==> src/rtl/ccff_chain_loader.sv <==
// Configuration-chain loader: serialises packed config words MSB-first onto ccff_head,
// gates the fabric chain clock via ccff_shift_en, and streams back the displaced tail bits.
module ccff_chain_loader #(
    parameter int CHAIN_LEN = 8,
    parameter int WORD_W    = 4
) (
    input  logic              prog_clk,
    input  logic              prog_reset_n,
    input  logic              start,
    input  logic [WORD_W-1:0] in_data,
    input  logic              in_valid,
    output logic              in_ready,
    output logic              ccff_head,
    output logic              ccff_shift_en,
    input  logic              ccff_tail,
    output logic              rb_bit,
    output logic              rb_valid,
    output logic              busy,
    output logic              done
);

    localparam int BLW    = $clog2(CHAIN_LEN + 1);
    localparam int CW     = $clog2(WORD_W + 1);
    localparam int MW     = (BLW > CW) ? BLW : CW;
    localparam int NWORDS = (CHAIN_LEN + WORD_W - 1) / WORD_W;
    localparam int WLW    = $clog2(NWORDS + 1);

    typedef enum logic [1:0] {
        IDLE = 2'd0,
        LOAD = 2'd1,
        DONE = 2'd2
    } state_t;

    state_t            state_reg;
    logic [WORD_W-1:0] sr_reg;
    logic [CW-1:0]     sr_cnt_reg;
    logic [BLW-1:0]    bits_left_reg;
    logic [WLW-1:0]    words_left_reg;
    logic              rb_bit_reg;
    logic              rb_valid_reg;

    logic              shift;
    logic              accept;
    logic [BLW-1:0]    bits_after;
    logic [CW-1:0]     load_cnt;

    assign shift         = (state_reg == LOAD) && (sr_cnt_reg != '0);
    assign ccff_shift_en = shift;
    assign ccff_head     = sr_reg[WORD_W-1];
    assign busy          = (state_reg == LOAD);
    assign done          = (state_reg == DONE);
    assign rb_bit        = rb_bit_reg;
    assign rb_valid      = rb_valid_reg;

    // A new word may land on the same edge that shifts out the last buffered bit,
    // which keeps the chain clock running without a bubble.
    assign in_ready = (state_reg == LOAD) && (words_left_reg != '0) &&
                      ((sr_cnt_reg == '0) || ((sr_cnt_reg == CW'(1)) && shift));
    assign accept   = in_valid && in_ready;

    // Final word is trimmed to the bits the chain still needs; its spare LSBs never shift.
    always_comb begin
        bits_after = shift ? (bits_left_reg - BLW'(1)) : bits_left_reg;
        load_cnt   = CW'(WORD_W);
        if (MW'(bits_after) < MW'(WORD_W)) begin
            load_cnt = CW'(bits_after);
        end
    end

    always_ff @(posedge prog_clk or negedge prog_reset_n) begin
        if (!prog_reset_n) begin
            state_reg      <= IDLE;
            sr_reg         <= '0;
            sr_cnt_reg     <= '0;
            bits_left_reg  <= '0;
            words_left_reg <= '0;
            rb_bit_reg     <= 1'b0;
            rb_valid_reg   <= 1'b0;
        end else begin
            rb_valid_reg <= shift;
            if (shift) begin
                rb_bit_reg <= ccff_tail;
            end

            case (state_reg)
                IDLE, DONE: begin
                    if (start) begin
                        state_reg      <= LOAD;
                        bits_left_reg  <= BLW'(CHAIN_LEN);
                        sr_cnt_reg     <= '0;
                        words_left_reg <= WLW'(NWORDS);
                    end
                end
                LOAD: begin
                    if (shift) begin
                        sr_reg        <= sr_reg << 1;
                        sr_cnt_reg    <= sr_cnt_reg - CW'(1);
                        bits_left_reg <= bits_after;
                        if (bits_left_reg == BLW'(1)) begin
                            state_reg <= DONE;
                        end
                    end
                    if (accept) begin
                        sr_reg         <= in_data;
                        sr_cnt_reg     <= load_cnt;
                        words_left_reg <= words_left_reg - WLW'(1);
                    end
                end
                default: begin
                    state_reg <= IDLE;
                end
            endcase
        end
    end

endmodule

==> config.mk <==
export PLATFORM = ihp-sg13g2
export DESIGN_NAME = ccff_chain_loader
export DESIGN_NICKNAME = d
export VERILOG_FILES = /design/src/rtl/ccff_chain_loader.sv
export SDC_FILE = /design/constraint.sdc
export NUM_CORES = 1
export LEC_CHECK = 0
export ABC_CLOCK_PERIOD_IN_PS = 1300
export CAP_MARGIN = 20
export CORE_MARGIN = 22
export CORE_UTILIZATION = 40
export DETAILED_ROUTE_END_ITERATION = 10
export DONT_BUFFER_PORTS = 1
export SYNTH_ARGS = -nofsm -noshare
export SYNTH_HDL_FRONTEND = slang
export SYNTH_SLANG_ARGS = --single-unit
export TNS_END_PERCENT = 100
==> constraint.sdc <==
create_clock -name prog_clk -period 1.3 [get_ports prog_clk]
set_clock_uncertainty 0.2 [all_clocks]
set_input_delay 0.325 -clock prog_clk [delete_from_list [all_inputs] [get_ports prog_clk]]
set_output_delay 0.325 -clock prog_clk [all_outputs]
set_load 0.005 [all_outputs]
# Yosys cells after proc, flatten, opt, wreduce, memory -nomap -nowiden
# Index checks and enable logic that the tools add are counted.
classes:
  addsub: 3
  n_lt_le_gt_ge: 1
  n_eq_ne: 9
  muxes: 18
  reduce_logical: 18
ops:
  columns: ["cell", "n"]
  rows:
  - ["4-bit 2-to-1 mux", 5]
  - ["3-bit 2-to-1 mux", 4]
  - ["3-bit AND reduction", 4]
  - ["2-bit 2-to-1 mux", 5]
  - ["2-bit one-hot mux with 2 select lines", 2]
  - ["4-bit one-hot mux with 2 select lines", 1]
  - ["2-bit by 1-bit inequality test with 1-bit output (second input constant)", 3]
  - ["3-bit one-hot mux with 2 select lines", 1]
  - ["2-bit nonzero test", 3]
  - ["1-bit logical AND", 5]
  - ["4-bit by 1-bit == test with 1-bit output (second input constant)", 1]
  - ["4-bit by 3-bit less-than comparator with 1-bit output (second input constant)", 1]
  - ["4-bit by 1-bit subtractor with 4-bit output (second input constant)", 1]
  - ["3-bit by 1-bit == test with 1-bit output (second input constant)", 1]
  - ["3-bit logical NOT", 1]
  - ["3-bit by 1-bit inequality test with 1-bit output (second input constant)", 1]
  - ["3-bit nonzero test", 1]
  - ["3-bit by 1-bit subtractor with 3-bit output (second input constant)", 1]
  - ["2-bit by 1-bit == test with 1-bit output (second input constant)", 1]
  - ["2-bit == test (second input constant)", 1]
  - ["2-bit logical NOT", 1]
  - ["2-bit inequality test (second input constant)", 1]
  - ["2-bit AND reduction", 1]
  - ["2-bit OR reduction", 1]
  - ["2 further kinds", 2]
word_totals:
  register_bits: 17
  inputBits: 9
  output_inout_bits: 7

# Longest topological paths before layout
# Gate-level depths: netlist of the first run.
depth:
  depth_word: 8
  depth_mapped: 6
  ltp_nobuf: 6

# Least setup slack after synthesis of the first run
# Ideal clock, no wire load.
synth_path:
  path_kind: "reg-to-reg"
  startpoint: "reg state_reg[0]"
  endpoint: "reg words_left_reg[1]"
  t_arrival_ps: 860
  t_required_ps: 981
  slack_ps: 121
  stages_incl_launch_ff: 7
  n_path_buf: 1
  synth_period_minus_slack_ps: 1179
  cell_sequence: "dfrbpq_1 > nand2b_2 > inv_4 > nand4_1 > buf_4 > or3_1 > a21o_1"
synth_via:
  elab_chain_cells: 8
  elab_cells_between_ends: 15
synth_lines:
  columns: ["item", "line", "text"]
  rows:
  - ["start, declared", "34", "state_t state_reg;"]
  - ["start signal, assigned", "72", "state_reg <= IDLE;"]
  - ["start signal, assigned", "88", "state_reg <= LOAD;"]
  - ["start signal, assigned", "100", "state_reg <= DONE;"]
  - ["2-bit by 1-bit == test with 1-bit output *", null, null]
  - ["via busy", "18", "output logic busy,"]
  - ["1-bit logical AND", "47", "assign shift = (state_reg == LOAD) && (sr_cnt_reg != '0);"]
  - ["1-bit logical AND", "58", "((sr_cnt_reg == '0) || ((sr_cnt_reg == CW'(1)) && shift));"]
  - ["1-bit logical OR", "58", null]
  - ["1-bit logical AND", "57", "assign in_ready = (state_reg == LOAD) && (words_left_reg != '0) &&"]
  - ["1-bit logical AND", "59", "assign accept = in_valid && in_ready;"]
  - ["2-bit by 1-bit inequality test with 1-bit output (no line)", null, null]
  - ["3-bit AND reduction (no line)", null, null]
  - ["end signal, assigned", "91", "words_left_reg <= WLW'(NWORDS);"]
  - ["end signal, assigned", "106", "words_left_reg <= words_left_reg - WLW'(1);"]
  - ["end, declared", "38", "logic [WLW-1:0] words_left_reg;"]
# Mark *: on every way through the listed nets, which the timed path passes. The rest lies on a longest branch.
# A chain may end at the register's enable or synchronous reset.

# Final worst setup path of the first run
layout_path:
  startpoint: "reg sr_cnt_reg[2]"
  endpoint: "out ccff_shift_en"
layout_via:
  elab_chain_cells: 2
layout_lines:
  columns: ["item", "line", "text"]
  rows:
  - ["start, declared", "36", "logic [CW-1:0] sr_cnt_reg;"]
  - ["start signal, assigned", "97", "sr_cnt_reg <= sr_cnt_reg - CW'(1);"]
  - ["start signal, assigned", "105", "sr_cnt_reg <= load_cnt;"]
  - ["3-bit nonzero test", "47", null]
  - ["1-bit logical AND", "47", null]
  - ["end, declared", "14", "output logic ccff_shift_en,"]
# Every way passes these cells.

==> key figures, run 1 <==
Run status
  – Status: complete, no violations

Logic synthesis
  – Seq/Total Area, Yosys: 0.513
  – Yosys cell types: 26
  – Syn_area_per_cell: approximately 18 µm²
  – Post-synth top area share: 0.513
  – Number of synthesis warnings: 1
  – Synth Instances: 89
  – Top cells by area, synth: dfrbpq_1 (51%), mux2_1 (8.9%), o21ai_1 (4.5%)
  – Syn nets: slightly below 100
  – Flip-flop and latch count after synthesis: 17
  – Largest area contributor in the synthesized netlist: dfrbpq_1
  – Synthesized cell area: 0.00162 mm²

STA
  – Final TNS setup: 0 ps
  – Tmin final: about 1300 ps
  – # setup viols final: 0
  – Fmax: a little under 800 MHz
  – Max-fanout violation count: 0
  – Post-route setup slack: ~28 ps
  – RSZ-0062 raised after global routing: yes
  – Slew headroom: 0.880
  – Slew Viols, Final: 0
  – Worst Tran Pin Value: 302 ps
  – Fin crit share: 0.979
  – Hold WS: around 16 ps
  – Hold Vio Cnt, Final: 0

Clock tree
  – Worst skew pair latency: ~200 ps
  – Clock transition at the registers of the reported paths: around 60 ps
  – Num CTS Buffers: 5
  – Clock Tree Root: buf_2
  – H-tree levels: 2
  – Sink Count: 17
  – CTS Buffer Depth: 2
  – CTS tree: done

Placed design
  – Port Buffers: 0
  – Final HPWL DP: 2110 µm
  – Gpl congestion: between 0.4 and 0.5
  – Worst slack, placed: -9.50 ps

Worst setup path
  – Max FO, Critical Path: 5
  – Setup Crit Path Kind: flop to primary output
  – CP Launch Type: flop
  – Crit path arrival time: 750 ps
  – Worst setup EP type: primary output
  – Required time of the critical path: approximately 770 ps
  – Worst path cell trace: or3_1 -> nand2_2 -> inv_4
  – Critical path's slowest cell: dfrbpq_1
  – Critical Path Max Stage Delay: approximately 220 ps

Routing
  – Drt wl/cell: around 28 µm
  – DR iter-0 viols: 75
  – Initial DRT Pass Iterations: 4
  – Antenna-violating nets left: 0
  – Detailed-route via count: between 600 and 700
  – DRC viols: 0
  – Via density: approximately 6.3
  – Routed wire length: around 3000 µm

Finish
  – P&R area growth vs syn: 11.4%
  – Final nets: about 120
  – Commonest non-fill, non-tap cell in the layout: dfrbpq_1
  – Most frequent cells in the layout: dfrbpq_1 (15), buf_1 (9), mux2_1 (8), o21ai_1 (8)
  – Share of layout cells above drive strength 1: 0.165
  – Number of diodes: 0

Floorplan
  – Tap cells: 0
  – Starting density of the core: 0.423
  – Chip height: about 110 µm
  – IO Count: 16
  – Floorplan row count: 16
  – Die width: roughly 110 µm
  – Die ar.: about 0.012 mm²
  – Core Area: 0.00383 mm²

Global route
  – Total grt overflow: 0
  – Largest net degree at the start of global routing: 18
  – Initial antenna violation count: 0
  – Global-route wire length before repair: approximately 4600 µm
  – Global Route Usage Sum: 0.0389
  – Vias in the first global route: approximately 700

Power
  – Pwr Density: around 1200 mW/mm²
  – P_leak: 131 nW
  – Worst VDD drop: around 7.6 mV

Run
  – Maxcap violations: 0

Hold path
  – Hold Path Class: input pin to asynchronous set/reset pin
-- synth_stat cells --
master / instances
buf_4: 1
inv_4: 1
nor3_1: 5
nor2_1: 5
xor2_1: 1
nand3_1: 4
a21oi_1: 2
dfrbpq_1: 17
nand4_1: 1
nand2b_1: 3
and3_1: 1
nand2_2: 1
o21ai_1: 8
inv_1: 4
mux2_2: 3
or2_2: 1
a21o_1: 3
and2_1: 1
nor2b_1: 5
or2_1: 3
or3_1: 3
xnor2_1: 2
nand2b_2: 1
nor4_1: 1
mux2_1: 8
nand2_1: 4
-- final timing paths --
path / depth (start not counted) / to / startpoint / slack, ps
setup / recovery: 3 / ccff_shift_en / sr_cnt_reg[2]$_DFFE_PN0P_ / 30
hold / removal: 0 / sr_cnt_reg[0]$_DFFE_PN0P_ / prog_reset_n / 20
setup reg to reg: 5 / sr_reg[1]$_DFFE_PN0P_ / sr_cnt_reg[2]$_DFFE_PN0P_ / 30
hold reg to reg: 2 / words_left_reg[0]$_DFFE_PN0P_ / words_left_reg[0]$_DFFE_PN0P_ / 110
max in group asynchronous: 1 / sr_cnt_reg[2]$_DFFE_PN0P_ / prog_reset_n / 370
min in group prog_clk: 1 / rb_bit$_DFFE_PN0P_ / ccff_tail / 50
-- cell type report --
cell class | instances | area, µm²
Clock buffer | 5 | 45.4
Fill cell | 243 | 2020
Clock inverter | 3 | 16.3
Sequential cell | 17 | 836
Multi-Input combinational cell | 66 | 749
Timing Repair Buffer | 13 | 122
Inverter | 5 | 38.1
-- where the power goes --
group,internal (mW),total (mW),switching [mW]
combinational,0.421,0.801,0.380
sequential,1.01,1.11,0.105
clock,0.0832,0.210,0.127
total,1.51,2.12,0.612
-- stage by stage --
step / util / instance area (µm²) / power (mW) / std cells
floorplan: - / 1620 / 1.68 / 89
global placement: 0.431 / 1650 / 1.83 / 94
detailed placement: 0.431 / 1650 / 1.85 / 94
CTS: 0.451 / 1730 / 2.08 / 103
global route: 0.472 / 1810 / 2.25 / 109
finish: 0.472 / 1810 / 2.12 / 109
-- critical path: cells and delay by family, from the launching register on --
kind | cells | cell delay (ps)
buffers and inverters | 1 | 40
flip-flops | 1 | 220
AND/OR/NAND/NOR | 2 | 280
-- layer usage --
metal	vias to the layer above	GRT usage	routed length (µm)
Metal1	356	-	-
Metal5	-	0	0
Metal2	327	0.104	1680
Metal3	8	0.0576	1310
Metal4	0	0.000435	29
-- what timing repair did --
item | 4_1_cts | 5_1_grt
hold endpoints to repair | 0 | 5
pin swaps | 0 | 1
gates cloned | 0 | 0
hold buffers | 0 | 2
endpoints found under the setup margin | 5 | 7
gates resized for setup | 3 | 4
setup buffers | 1 | 4
-- kinds of logic after synthesis --
group | count (synthesis) | share of synthesized area
flip-flops | 17 | 0.513
AO/OA/AOI/OAI | 13 | 0.0794
multiplexers | 11 | 0.126
AND/OR/NAND/NOR | 39 | 0.225
buffers and inverters | 6 | 0.0291
XOR/XNOR | 3 | 0.0268
No activity file was read; power rests on OpenSTA's default activity.
==> run 2: changes to the inputs <==
- ABC_CLOCK_PERIOD_IN_PS: 1300 -> 1600
- clock period: 1.3 -> 1.6 ns (I/O delays scaled with it)
==> run 2 against run 1 <==
Net effect: global-route usage down 0.21 points; final area down 6.8%; non-clock buffer count down 11; via count down 5.2%; cell count down 10%; count of clock-buffer cells in the layout unchanged; critical path type is now flop to flop; largest cell class unchanged; largest power group unchanged; highest routed layer unchanged.
==> key figures, run 2 (same netlist as run 1, synthesis figures left out) <==
Run status
  – Status: complete, no violations (unchanged)

Floorplan
  – Starting density of the core: 0.423 (unchanged)
  – Tap cells: 0 (unchanged)
  – Chip height: 108 µm (unchanged)
  – Die ar.: 0.0116 mm² (unchanged)
  – IO Count: 16 (unchanged)
  – Floorplan row count: 16 (unchanged)
  – Die width: 108 µm (unchanged)
  – Core Area: 0.00383 mm² (unchanged)

Clock tree
  – CTS resizes: 0 (was 3)
  – Post-CTS setup buffer count: 0 (was 1)
  – CTS Buffer Depth: 2 (unchanged)
  – CTS tree: done (unchanged)
  – H-tree levels: 2 (unchanged)
  – Hold buffer count at CTS: 0 (unchanged)
  – Clock Tree Root: buf_2 (unchanged)
  – Sink Count: 17 (unchanged)
  – Num CTS Buffers: 5 (unchanged)
  – Worst skew pair latency: 190 ps (was 200 ps)
  – Clock transition at the registers of the reported paths: 60 ps (about the same)

Finish
  – Most frequent cells in the layout: dfrbpq_1 (17), mux2_1 (8), o21ai_1 (8), inv_1 (7) (was dfrbpq_1 (15), buf_1 (9), mux2_1 (8), o21ai_1 (8))
  – Number of diodes: 0 (unchanged)
  – Commonest non-fill, non-tap cell in the layout: dfrbpq_1 (unchanged)
  – Fin cells: 98 (was 109)
  – Final nets: 106 (was 117)
  – P&R area growth vs syn: 3.80% (was 11.4%)
  – Share of layout cells above drive strength 1: 0.122 (was 0.165)
  – Post-Layout Inst Area: 0.00168 mm² (was 0.00181 mm²)

STA
  – # setup viols final: 0 (unchanged)
  – Post-route setup slack: 159 ps (was 27.7 ps)
  – Fmax: about 690 MHz
  – Worst Tran Pin Value: 315 ps (was 302 ps)
  – Max-fanout violation count: 0 (unchanged)
  – Slew headroom: 0.874 (was 0.880)
  – RSZ-0062 raised after global routing: no (was yes)
  – Slew Viols, Final: 0 (unchanged)
  – Hold Vio Cnt, Final: 0 (unchanged)
  – Final TNS setup: 0 ps (unchanged)
  – Tmin final: 1440 ps
  – Fin crit share: 0.901

Placed design
  – Gpl congestion: 0.498 (was 0.496)
  – Worst slack, placed: 160 ps (was -9.50 ps)
  – Port Buffers: 0 (unchanged)
  – Cell Area, Placed: 0.00162 mm² (was 0.00165 mm²)
  – Final HPWL DP: 2050 µm (was 2110 µm)
  – Placed cell count: 90 (was 94)

Routing
  – Via density: 6.68 (was 6.34)
  – Detailed-route via count: 655 (was 691)
  – DR iter-0 viols: 40 (was 75)
  – Antenna-violating nets left: 0 (unchanged)
  – DRC viols: 0 (unchanged)
  – Routed wire length: 2710 µm (was 3020 µm)
  – Initial DRT Pass Iterations: 4 (unchanged)
  – Drt wl/cell: 27.6 µm (was 27.7 µm)

Worst setup path
  – Worst R2R Start: state_reg[0]$_DFFE_PN0P_ (was sr_cnt_reg[2]$_DFFE_PN0P_)
  – Crit path arrival time: 1320 ps (was 750 ps)
  – Setup Crit Path Kind: flop to flop (was flop to primary output)
  – Required time of the critical path: 1480 ps (was 770 ps)
  – Crit path from: state_reg[0]$_DFFE_PN0P_ (was sr_cnt_reg[2]$_DFFE_PN0P_)
  – CP Launch Type: flop (unchanged)
  – Max FO, Critical Path: 8 (was 5)
  – Worst setup EP type: flop (was primary output)

Global route
  – Global-route wire length before repair: 4310 µm (was 4600 µm)
  – Global Route Usage Sum: 0.0367 (was 0.0389)
  – Metal2 Resource Use GR: 0.0966 (was 0.104)
  – Vias in the first global route: 674 (was 711)
  – Largest net degree at the start of global routing: 18 (unchanged)
  – Routing usage on Metal4: 0 (was 0.000435)
  – GR Util Metal3: 0.0557 (was 0.0576)
  – Busiest grt layer: Metal2 (unchanged)
  – Initial antenna violation count: 0 (unchanged)
  – Total grt overflow: 0 (unchanged)

Power
  – Worst VDD drop: 6.55 mV (was 7.59 mV)
  – P_leak: 140 nW (was 131 nW)
  – Pwr Density: 975 mW/mm² (was 1180 mW/mm²)

Hold path
  – Hold Path Class: input pin to asynchronous set/reset pin (unchanged)

Run
  – Maxcap violations: 0 (unchanged)
-- run 2: cell types whose count changed in the layout (fill, tap and decap cells not counted), sizes merged --
cell,before,now
dlygate4sd3,2,0
buf,16,7
-- run 2: worst paths after layout --
kind | endpoint | slack [ps] | depth (start not counted)
max | sr_reg[2]$_DFFE_PN0P_ | 160 | 5
min | bits_left_reg[3]$_DFFE_PN0P_ | 100 | 0
max reg2reg | sr_reg[2]$_DFFE_PN0P_ | 160 | 5
min reg2reg | sr_reg[0]$_DFFE_PN0P_ | 100 | 2
max in group asynchronous | sr_cnt_reg[1]$_DFFE_PN0P_ | 1070 | 0
min in group prog_clk | sr_reg[0]$_DFFE_PN0P_ | 100 | 2
-- run 2: per-layer routing --
metal,share of wire,up-vias,wire [µm]
Metal5,0,-,0
Metal4,0.016,0,43
Metal3,0.45,12,1220
Metal2,0.53,307,1440
Metal1,-,336,-
-- run 2: power by group --
group / internal (mW) / switching [mW]
clock network: 0.0678 / 0.103
logic: 0.297 / 0.259
registers: 0.817 / 0.0985
total: 1.18 / 0.460
-- run 2: stage by stage --
stage                     total power [mW]   util  hold WS (ps)
after CTS                             1.65  0.439           103
final                                 1.64  0.439          97.5
after global routing                  1.74  0.439          80.2
after detailed placement              1.48  0.423          87.0
after floorplan                       1.36      -          66.4
after global placement                1.46  0.423          79.4
-- run 2: area by class of cell --
cell class                      count  area [µm²]
Clock buffer                        5        45.4
Clock inverter                      3        16.3
Fill cell                         242        2150
Inverter                            5        32.7
Multi-Input combinational cell     66         742
Sequential cell                    17         833
Timing Repair Buffer                2        14.5
-- run 2: worst max-delay path, stage by stage (launching register included) --
cell and delay (ps):
dfrbpq_1 260, nand2b_2 160, inv_4 60, nand4_1 290, buf_1 200, mux2_2 160
==> run 3: changes to the inputs <==
--- a/constraint.sdc
+++ b/constraint.sdc
@@ -4,2 +4,2 @@
 set_output_delay 0.4 -clock prog_clk [all_outputs]
-set_load 0.005 [all_outputs]
+set_load 0.01 [all_outputs]
==> run 3 against run 2 <==
Net effect: flip-flop and latch count did not move; clock power decreased by 2%; global-route usage barely moved; worst hold slack improved by 7.0 ps; wire length is 0.55% lower; count of clock-buffer cells in the layout unchanged; non-clock buffer count did not move.
==> key figures, run 3 (same netlist as run 1, synthesis figures left out) <==
Clock tree
  – Clock transition at the registers of the reported paths: 60 ps (about the same)
  – CTS tree: done (unchanged)
  – Worst skew pair latency: 190 ps (about the same)
  – H-tree levels: 2 (unchanged)
  – Sink Count: 17 (unchanged)
  – Clock Tree Root: buf_2 (unchanged)
  – Post-CTS setup buffer count: 0 (unchanged)
  – CTS resizes: 0 (unchanged)
  – CTS Buffer Depth: 2 (unchanged)
  – Num CTS Buffers: 5 (unchanged)
  – Hold buffer count at CTS: 0 (unchanged)

Finish
  – Post-Layout Inst Area: 0.00168 mm² (unchanged)
  – Most frequent cells in the layout: dfrbpq_1 (17), mux2_1 (8), o21ai_1 (8), inv_1 (7) (unchanged)
  – Fin util: 0.439 (unchanged)
  – Fin cells: 98 (unchanged)
  – Share of layout cells above drive strength 1: 0.122 (unchanged)
  – Final nets: 106 (unchanged)
  – P&R area growth vs syn: 3.80% (unchanged)
  – Number of diodes: 0 (unchanged)
  – Commonest non-fill, non-tap cell in the layout: dfrbpq_1 (unchanged)

Routing
  – DRC viols: 0 (unchanged)
  – Detailed-route via count: 648 (was 655)
  – Initial DRT Pass Iterations: 3 (was 4)
  – Via density: 6.61 (was 6.68)
  – Metal2 WL: 1480 µm (was 1440 µm)
  – Drt wl/cell: 27.4 µm (was 27.6 µm)
  – DR iter-0 viols: 33 (was 40)
  – Antenna-violating nets left: 0 (unchanged)
  – Routed wire length: 2690 µm (was 2710 µm)
  – Routed Metal3 length: 1200 µm (was 1220 µm)
  – Metal4 wire len: 16 µm (was 43 µm)

Global route
  – Initial antenna violation count: 0 (unchanged)
  – Global-route wire length before repair: 4360 µm (was 4310 µm)
  – Global Route Usage Sum: 0.0364 (was 0.0367)
  – Largest net degree at the start of global routing: 18 (unchanged)
  – Total grt overflow: 0 (unchanged)
  – Vias in the first global route: 662 (was 674)

STA
  – RSZ-0062 raised after global routing: no (unchanged)
  – Fin crit share: 0.915 (was 0.901)
  – Final TNS setup: 0 ps (unchanged)
  – Tmin final: 1460 ps (was 1440 ps)
  – Max-fanout violation count: 0 (unchanged)
  – Slew headroom: 0.873 (was 0.874)
  – Hold Vio Cnt, Final: 0 (unchanged)
  – Worst Tran Pin Value: 318 ps (was 315 ps)
  – Slew Viols, Final: 0 (unchanged)
  – # setup viols final: 0 (unchanged)
  – Fmax: 683 MHz (was 694 MHz)

Floorplan
  – Chip height: 108 µm (unchanged)
  – Die ar.: 0.0116 mm² (unchanged)
  – Tap cells: 0 (unchanged)
  – IO Count: 16 (unchanged)
  – Starting density of the core: 0.423 (unchanged)
  – Core Area: 0.00383 mm² (unchanged)
  – Floorplan row count: 16 (unchanged)
  – Die width: 108 µm (unchanged)

Placed design
  – Gpl congestion: 0.499 (was 0.498)
  – Port Buffers: 0 (unchanged)
  – Final HPWL DP: 2060 µm (was 2050 µm)
  – Cell Area, Placed: 0.00162 mm² (unchanged)
  – Placed cell count: 90 (unchanged)

Worst setup path
  – Worst path cell trace: nand2b_2 -> inv_4 -> nand4_1 -> buf_1 -> mux2_2 (unchanged)
  – Worst setup EP type: flop (unchanged)
  – Critical Path Max Stage Delay: 290 ps (about the same)
  – Max FO, Critical Path: 8 (unchanged)
  – R2R setup slack: 140 ps (was 160 ps)
  – Crit path arrival time: 1340 ps (was 1320 ps)
  – CP Launch Type: flop (unchanged)
  – FF-to-FF path depth: 5 (unchanged)
  – Required time of the critical path: 1470 ps (was 1480 ps)
  – Critical path's slowest cell: nand4_1 (unchanged)
  – Setup Crit Path Kind: flop to flop (unchanged)

Run status
  – Status: complete, no violations (unchanged)

Power
  – Worst VDD drop: 7.45 mV (was 6.55 mV)
  – P_leak: 140 nW (unchanged)
  – Power after layout: 1.66 mW (was 1.64 mW)
  – Pwr Density: 986 mW/mm² (was 975 mW/mm²)

Hold path
  – Hold Path Class: flop to flop (was input pin to asynchronous set/reset pin)
  – Hold Path Depth: 2

Run
  – Maxcap violations: 0 (unchanged)
==> run 3: cell counts in the layout (fill, tap and decap cells not counted) <==
No cell type changed its count.
==> run 3: worst max-delay path: cells and delay by family, from the launching register on <==
kind	cells	cell delay (ps)
and+or+nand+nor	2	460
muxes	1	160
DFF	1	260
buffers and inverters	2	270
==> run 3: area by class of cell <==
class / count / area [µm²]
Fill cell: 243 / 2150
Clock inverter: 3 / 16.3
Inverter: 5 / 32.7
Timing Repair Buffer: 2 / 14.5
Clock buffer: 5 / 45.4
Sequential cell: 17 / 833
Multi-Input combinational cell: 66 / 742
==> run 3: worst paths after layout <==
path	start	end
setup / recovery	state_reg[0]$_DFFE_PN0P_	sr_reg[2]$_DFFE_PN0P_
hold / removal	sr_reg[0]$_DFFE_PN0P_	sr_reg[0]$_DFFE_PN0P_
setup reg to reg	state_reg[0]$_DFFE_PN0P_	sr_reg[2]$_DFFE_PN0P_
hold reg to reg	sr_reg[0]$_DFFE_PN0P_	sr_reg[0]$_DFFE_PN0P_
max in group asynchronous	prog_reset_n	sr_cnt_reg[2]$_DFFE_PN0P_
min in group asynchronous	prog_reset_n	bits_left_reg[3]$_DFFE_PN0P_
==> run 3: power breakdown <==
group          internal (mW)  switching, mW
combinational          0.297          0.273
clock                 0.0677         0.0988
sequential             0.817          0.107
==> run 3: layer usage <==
layer | global-route usage | up-vias | share of wire
Metal2 | 0.0953 | 310 | 0.55
Metal1 | - | 335 | -
Metal4 | 0 | 0 | 0.0059
Metal5 | 0 | - | 0
Metal3 | 0.0557 | 3 | 0.44
==> run 3: stage by stage <==
stage,hold slack (ps),setup slack [ps]
after floorplan,66.4,381
after global placement,79.6,256
after detailed placement,86.8,152
after CTS,103,136
after global routing,87.8,42.5
final,104,136
